File: src/rtl/flag_pkg.sv
// Shared constants, state encoding and the per-byte decode transform for the flag receive path.
// Combinational helpers only; no latency and no flow control live here.
package flag_pkg;

  localparam int          FLAG_BYTES_DEFAULT = 24;
  localparam logic [63:0] FLAG_PREFIX        = "shc2024{";
  localparam logic [7:0]  FLAG_SUFFIX        = "}";

  typedef enum logic [1:0] {
    IDLE    = 2'd0,
    COLLECT = 2'd1,
    DONE    = 2'd2
  } state_t;

  // Inverse of the encoder transform enc = (plain ^ key) + idx, all mod 256.
  function automatic logic [7:0] decode_byte(input logic [7:0] enc_byte,
                                             input logic [7:0] key,
                                             input logic [7:0] idx);
    return (enc_byte - idx) ^ key;
  endfunction

endpackage

File: src/rtl/flag_byte_decode.sv
// Single-byte inverse of the encoder transform: plain = (in_byte - idx) ^ key.
// Purely combinational, zero latency; no handshake.
module flag_byte_decode
  import flag_pkg::*;
(
  input  logic [7:0] in_byte,
  input  logic [7:0] key,
  input  logic [7:0] idx,
  output logic [7:0] plain
);

  assign plain = decode_byte(in_byte, key, idx);

endmodule

File: src/rtl/flag_decoder.sv
// Decodes the encoded byte stream and reassembles a FLAG_BYTES-byte flag; flag_valid rises on the final accept edge.
// Backpressure: in_ready drops while a completed frame waits in DONE for flag_ack; in_valid low simply stalls.
// Optional FLAG_FORMAT_CHECK_EN adds format_ok (prefix "shc2024{" and suffix "}" check on completion).
module flag_decoder
  import flag_pkg::*;
#(
  parameter int FLAG_BYTES = FLAG_BYTES_DEFAULT,
  parameter int CNT_W      = $clog2(FLAG_BYTES)
) (
  input  logic                    clk,
  input  logic                    reset,
  input  logic [7:0]              key,
  input  logic [7:0]              in_byte,
  input  logic                    in_valid,
  output logic                    in_ready,
  output logic [FLAG_BYTES*8-1:0] flag_out,
  output logic                    flag_valid,
  input  logic                    flag_ack,
  output logic                    busy,
`ifdef FLAG_FORMAT_CHECK_EN
  output logic                    format_ok,
`endif
  output logic [CNT_W-1:0]        byte_idx
);

  localparam int               W        = FLAG_BYTES * 8;
  localparam logic [CNT_W-1:0] LAST_IDX = CNT_W'(FLAG_BYTES - 1);

  state_t           state, state_nxt;
  logic [CNT_W-1:0] idx_nxt;
  logic [7:0]       idx8;
  logic [7:0]       plain;
  logic             accept;
  logic             complete;

  // Only the lower W-8 bits are ever kept: the top byte of the assembled
  // value is produced on the completing beat and goes straight to flag_out.
  logic [W-9:0]     shift_q;
  logic [W-1:0]     shift_nxt;

  assign idx8      = 8'(byte_idx);
  assign accept    = in_valid && in_ready;
  assign shift_nxt = {shift_q, plain};

  flag_byte_decode u_byte_decode (
    .in_byte (in_byte),
    .key     (key),
    .idx     (idx8),
    .plain   (plain)
  );

  always_comb begin
    state_nxt  = state;
    idx_nxt    = byte_idx;
    in_ready   = 1'b0;
    busy       = 1'b0;
    flag_valid = 1'b0;
    complete   = 1'b0;
    case (state)
      IDLE: begin
        in_ready = 1'b1;
        if (in_valid) begin
          idx_nxt   = CNT_W'(1);
          state_nxt = COLLECT;
        end
      end
      COLLECT: begin
        in_ready = 1'b1;
        busy     = 1'b1;
        if (in_valid) begin
          if (byte_idx == LAST_IDX) begin
            complete  = 1'b1;
            idx_nxt   = '0;
            state_nxt = DONE;
          end else begin
            idx_nxt = byte_idx + CNT_W'(1);
          end
        end
      end
      DONE: begin
        flag_valid = 1'b1;
        if (flag_ack) state_nxt = IDLE;
      end
      default: state_nxt = IDLE;
    endcase
  end

  always_ff @(posedge clk) begin
    if (reset) begin
      state    <= IDLE;
      byte_idx <= '0;
      shift_q  <= '0;
      flag_out <= '0;
    end else begin
      state    <= state_nxt;
      byte_idx <= idx_nxt;
      if (accept)   shift_q  <= shift_nxt[W-9:0];
      if (complete) flag_out <= shift_nxt;
    end
  end

`ifdef FLAG_FORMAT_CHECK_EN
  logic fmt_match;

  assign fmt_match = (shift_nxt[W-1 -: 64] == FLAG_PREFIX) &&
                     (shift_nxt[7:0] == FLAG_SUFFIX);

  always_ff @(posedge clk) begin
    if (reset)         format_ok <= 1'b0;
    else if (complete) format_ok <= fmt_match;
  end
`endif

endmodule

File: config.mk
export PLATFORM = asap7
export DESIGN_NAME = flag_decoder
export DESIGN_NICKNAME = d
export VERILOG_FILES = /design/src/rtl/flag_pkg.sv /design/src/rtl/flag_byte_decode.sv /design/src/rtl/flag_decoder.sv
export SDC_FILE = /design/constraint.sdc
export NUM_CORES = 1
export LEC_CHECK = 0
export BUFFER_PORTS_ARGS = -buffer_cell BUFx2_ASAP7_75t_R
export CAP_MARGIN = 15
export CORE_ASPECT_RATIO = 1.75
export CORE_MARGIN = 2
export CORE_UTILIZATION = 30
export CORNER = BC
export DETAILED_ROUTE_END_ITERATION = 16
export PLACE_DENSITY = 0.6
export RECOVER_POWER = 25
export SETUP_SLACK_MARGIN = 40.0
export SYNTH_ARGS = -nofsm -noshare
export SYNTH_HDL_FRONTEND = slang
export SYNTH_SLANG_ARGS = --single-unit
File: constraint.sdc
# times in ps, capacitances in fF
create_clock -name clk -period 520 [get_ports clk]
set_input_delay 104 -clock clk [delete_from_list [all_inputs] [get_ports clk]]
set_output_delay 104 -clock clk [all_outputs]
set_load 2 [all_outputs]
# Yosys cells after proc, flatten, opt, wreduce, memory -nomap -nowiden
# Cells that the tools add are included.
word_totals:
  in_bits: 20
  ff_bits: 383
  output_inout_bits: 200
op_classes:
  eq_ne: 7
  bitwise: 1
  mux: 15
  n_addsub: 2
  reduce_logical: 6
ops:
  columns: ["cell", "count"]
  rows:
  - ["5-bit 2-to-1 mux", 3]
  - ["5-bit case mux with 2 select lines", 1]
  - ["2-bit 2-to-1 mux", 4]
  - ["2-bit inequality test, second input constant", 4]
  - ["8-bit by 5-bit subtractor with 8-bit output", 1]
  - ["8-bit XOR", 1]
  - ["1-bit 2-to-1 mux", 6]
  - ["2-bit case mux with 3 select lines", 1]
  - ["5-bit by 1-bit adder with 5-bit output, second input constant", 1]
  - ["5-bit == test, second input constant", 1]
  - ["4-bit AND reduction", 1]
  - ["3-bit AND reduction", 1]
  - ["2-bit by 1-bit == test with 1-bit output, second input constant", 1]
  - ["2-bit == test, second input constant", 1]
  - ["2-bit logical NOT", 1]
  - ["2-bit nonzero test", 1]
  - ["2-bit OR reduction", 1]
  - ["1-bit logical AND", 1]

# Depth between registers and ports, before layout
depth:
  ltp_word: 4
  mapped_depth: 8

# By module
# Synthesis repeated with hierarchy kept, for this count alone.
unflattened:
  hier_cells: 1731
  area_unflattened_um2: 225.771
by_module_without_submodules:
  columns: ["mod", "instances", "cells_each", "area_per_inst_um2"]
  rows:
  - ["flag_decoder", 1, 1674, 218.729]
  - ["flag_byte_decode", 1, 57, 7.042]

# Least setup slack after synthesis
# Ideal clock, no wire load.
synth_path:
  path_kind: "input-to-reg"
  start: "in in_valid"
  end: "reg flag_out[109]"
  t_arrival_ps: 250.5
  required_time_ps: 504.8
  path_buffers: 3
  path_slack_ps: 254.4
  stages: 8
  setup_time_ps: 15.2
  path_cell_list: "NAND2x2 -> OR5x1 -> OR3x1 -> BUFx6f -> BUFx6f -> BUFx12f -> NAND2x1 -> OA211x2"
synth_between:
  elab_chain_cells: 2
synth_rtl:
  columns: ["element", "line", "source"]
  rows:
  - ["start, declared", "flag_decoder.sv:14", "input logic in_valid,"]
  - ["1-bit 2-to-1 mux", "flag_decoder.sv:70", "if (in_valid) begin"]
  - ["1-bit 2-to-1 mux", "flag_decoder.sv:59", "case (state)"]
  - ["end signal, assigned", "flag_decoder.sv:98", "if (complete) flag_out <= shift_nxt;"]
  - ["end, declared", "flag_decoder.sv:16", "output logic [FLAG_BYTES*8-1:0] flag_out,"]
# Every way passes these cells.
# A chain may end at the register's enable or synchronous reset.

# Worst setup path in the final report
layout_path:
  start: "reg state[1]"
  end: "reg flag_out[65]"
layout_between:
  elab_chain_cells: 2
layout_rtl:
  columns: ["element", "line", "source"]
  rows:
  - ["start, declared", "flag_decoder.sv:29", "state_t state, state_nxt;"]
  - ["start signal, assigned", "flag_decoder.sv:95", "state <= state_nxt;"]
  - ["2-bit by 1-bit == test with 1-bit output", "flag_decoder.sv:59", null]
  - ["1-bit 2-to-1 mux", "flag_decoder.sv:59", null]
# Every way passes these cells.

==> results.md <==
- Post-route ant nets: 0
- Gr usage total: 0.0565
- Max Cap Viol: 0
- Hold-fix buffers at CTS: 0
- Final Hold Fails: 0
- Slew margin rel.: -0.113
- Failing checks: max-slew violations
- Die height: slightly above 40 um
- Die Footprint: ~1000 um^2
- Critical Path RT: about 580 ps
- Combinational power share: 0.076
- Maximum operating frequency: between 2000 and 3000 MHz
- CTS HTree Levels: 1
- Rows: between 100 and 150
- Post-synthesis cell type with the largest combined area: DFFHQNx1
- NetSw: between 400 and 500 uW
- CTS clk-pin slew, worst paths: roughly 16 ps
- Pin count of the biggest net entering global routing: around 120
- Crit path max-delay cell type: OR3x4
- Postcts setup bufs: 0
- Final core occ: 0.335
- DRT Pass-1 Iters: 4
- Power Internal: ~1.6 mW
- Critical path cell sequence: NAND2x1, OR5x1, OR3x4, BUFx6f, NAND2x1, OA211x2
- Status: finished, violations left
- CP dominant cell by count: NAND2x1
- First-pass GRT wire length: between 7 and 8 mm
- Worst Tran Pin Value: 356 ps
- Count leader, synth: DFFHQNx1
- Routed length on M2: ~2 mm
- Dpl cells: around 2100
- Setup-failing EPs final: 0
- Gpl congestion: between 0.5 and 0.6
- Critical path data arrival time: between 400 and 500 ps
- Vias in the first global route: approximately 13000
- Post-DP HPWL: around 3.4 mm
- Clock Skew: about 7.5 ps
- Share of layout cells above drive strength 1: 0.372
- Min Hold Slack: 50.2 ps
- Ys flop type: DFFHQNx1
- Sequential power share: 0.564
- Pwr per Cell Area: about 8400 mW/mm^2
- Kind of critical path: reg -> reg
- CTS resizes: 0
- Critical Path Start Type: flop
- Setup TNS: 0 ps
- Die Wd: ~25 um
- WL M4: 480 um
- Core Area: about 740 um^2
- Leak Pwr: 162 nW
- Total CTS buffers: 19
- ANT cells: 0
- Top cell type's share of synthesized area: 0.495
- M4 Resource Use GR: 0.0249
- Peak VDD IR: about 4.1 mV
- Tmin final: around 370 ps
- Post-route cell area: ~250 um^2
- Clk sinks: 383
- Post-synth top cells: DFFHQNx1 (383), OA211x2 (374), INVx1 (371)
- DRT Wirelength: 4.84 mm
- Syn Nets: approximately 1700
- Post-place setup slack: 129 ps
- Worst-Skew Late Latency: around 70 ps
- Vias: around 14000
- Final nets: about 1900
- Clock network power share: 0.360
- Critical Path Sink Type: flop
- Area after DPL: approximately 240 um^2
- Post-Syn Instances: roughly 1700
- Total gr overflow: 0
- Async set-reset flop share out of synthesis: 0
- M2 GRT Util: 0.129
- CP top delay family: simple AND/OR/NAND/NOR gates
- CTS tree: done
- Pins Over Slew Limit: 37
- Initial drt markers: approximately 480
- Buf/Inv on CP: 1
- Post-synthesis sequential area ratio: 0.495
- Total Power: ~2.1 mW
- Synth warn: 1
- Final setup margin: 155 ps
- Worst-path fanout max: between 60 and 70
- Post-Syn Area: 226 um^2
- Synth area leaders: DFFHQNx1 (49%), OA211x2 (19%), NAND2x1 (14%), INVx1 (7.2%), BUFx2 (2.9%)
- Synth Area per Inst: about 0.13 um^2
- Drc violations: 0
- Switching share of power: 0.234
- RSZ-0062 raised after global routing: no
- Unique masters post-synth: 33
- CTS Root Cell: BUFx8
- DR WL M3: approximately 2.3 mm
- Worst Hold Class: reg -> reg
- Fin cells: about 2100
- Fin crit share: 0.702
- Crit path largest cell delay: approximately 74 ps
- Global Route M3 Usage: 0.111
- Number of I/O pins: 220
- Vias per inst: about 6.6
- IO buf count: roughly 220
- Starting Density: 0.305
- Yosys reg bits: ~380
- Synth-to-layout area growth: 9.96%
- Max Buffers Root-to-Sink: 3
- Drt wl/cell: roughly 2.3 um
- Gr busiest metal: M2
-- metal layers --
layer / share of wire / vias up
M3: 0.47 / 576
M4: 0.099 / 78
M2: 0.41 / 7689
M1: - / 5765
M6: 0 / 0
M7: 0 / -
M5: 0.020 / 0
-- cell families (layout without fill, tap and decap cells) --
kind of cell / count (synthesis) / after routing / synth area share
AOI/OAI and AO/OA: 396 / 396 / 0.205
xor gates and xnor gates: 16 / 16 / 0.0114
adders and majority gates: 1 / 1 / 0.000905
buffers and inverters: 501 / 650 / 0.123
DFF: 383 / 383 / 0.495
and+or+nand+nor: 422 / 422 / 0.165
-- layout make-up --
cell class / instances / area [um^2]
fillers: 3389 / 493
clock buffers: 29 / 7.00
repair buffers: 247 / 19.0
flip-flops and latches: 383 / 112
multi-input cells: 835 / 86.2
inverters: 371 / 16.3
well taps: 266 / 7.76
clock inverters: 3 / 0.248
-- power groups by stage --
stage / Sequential (mW) / Combinational [mW] / Clock [mW]
after CTS: 1.18 / 0.155 / 0.766
after global routing: 1.17 / 0.167 / 0.795
after global placement: 1.21 / 0.154 / 0
after floorplan: 1.21 / 0.136 / 0
final: 1.17 / 0.158 / 0.751
after detailed placement: 1.21 / 0.155 / 0
-- layout by cell type, fill, tap and decap left out, types with 3 or more instances in the layout --
cell      count
DFFHQNx1    383
OA211x2     374
INVx1       370
NAND2x1     367
BUFx2       228
BUFx16f      17
OR3x1        16
BUFx3        15
XNOR2x2      12
OR2x2         9
AND2x2        8
AND3x1        7
BUFx6f        7
AO21x1        6
NOR2x1        5
XOR2x2        4
AND4x1        4
AOI21x1       4
OA21x2        4
INVx3         3
BUFx8         3
BUFx12        3
BUFx4f        3
-- worst paths after layout --
path	startpoint	end	slack, ps	depth (start not counted)
hold reg to reg	shift_q[168]	shift_q[176]	50	2
setup / recovery	state[1]	flag_out[65]	155	6
setup reg to reg	state[1]	flag_out[65]	155	6
hold / removal	shift_q[168]	shift_q[176]	50	2
-- flip-flops by register name, summed over array words and instances, names as in the netlist --
register,flops
flag_out,192
shift_q,184
state,2
byte_idx,5
-- worst register-to-register path, stage by stage (launching register included) --
cell and delay [ps]:
DFFHQNx1 52, NAND2x1 62, OR5x1 54, OR3x4 74, BUFx6f 63, NAND2x1 28, OA211x2 21
No activity file was read; power rests on OpenSTA's default activity.
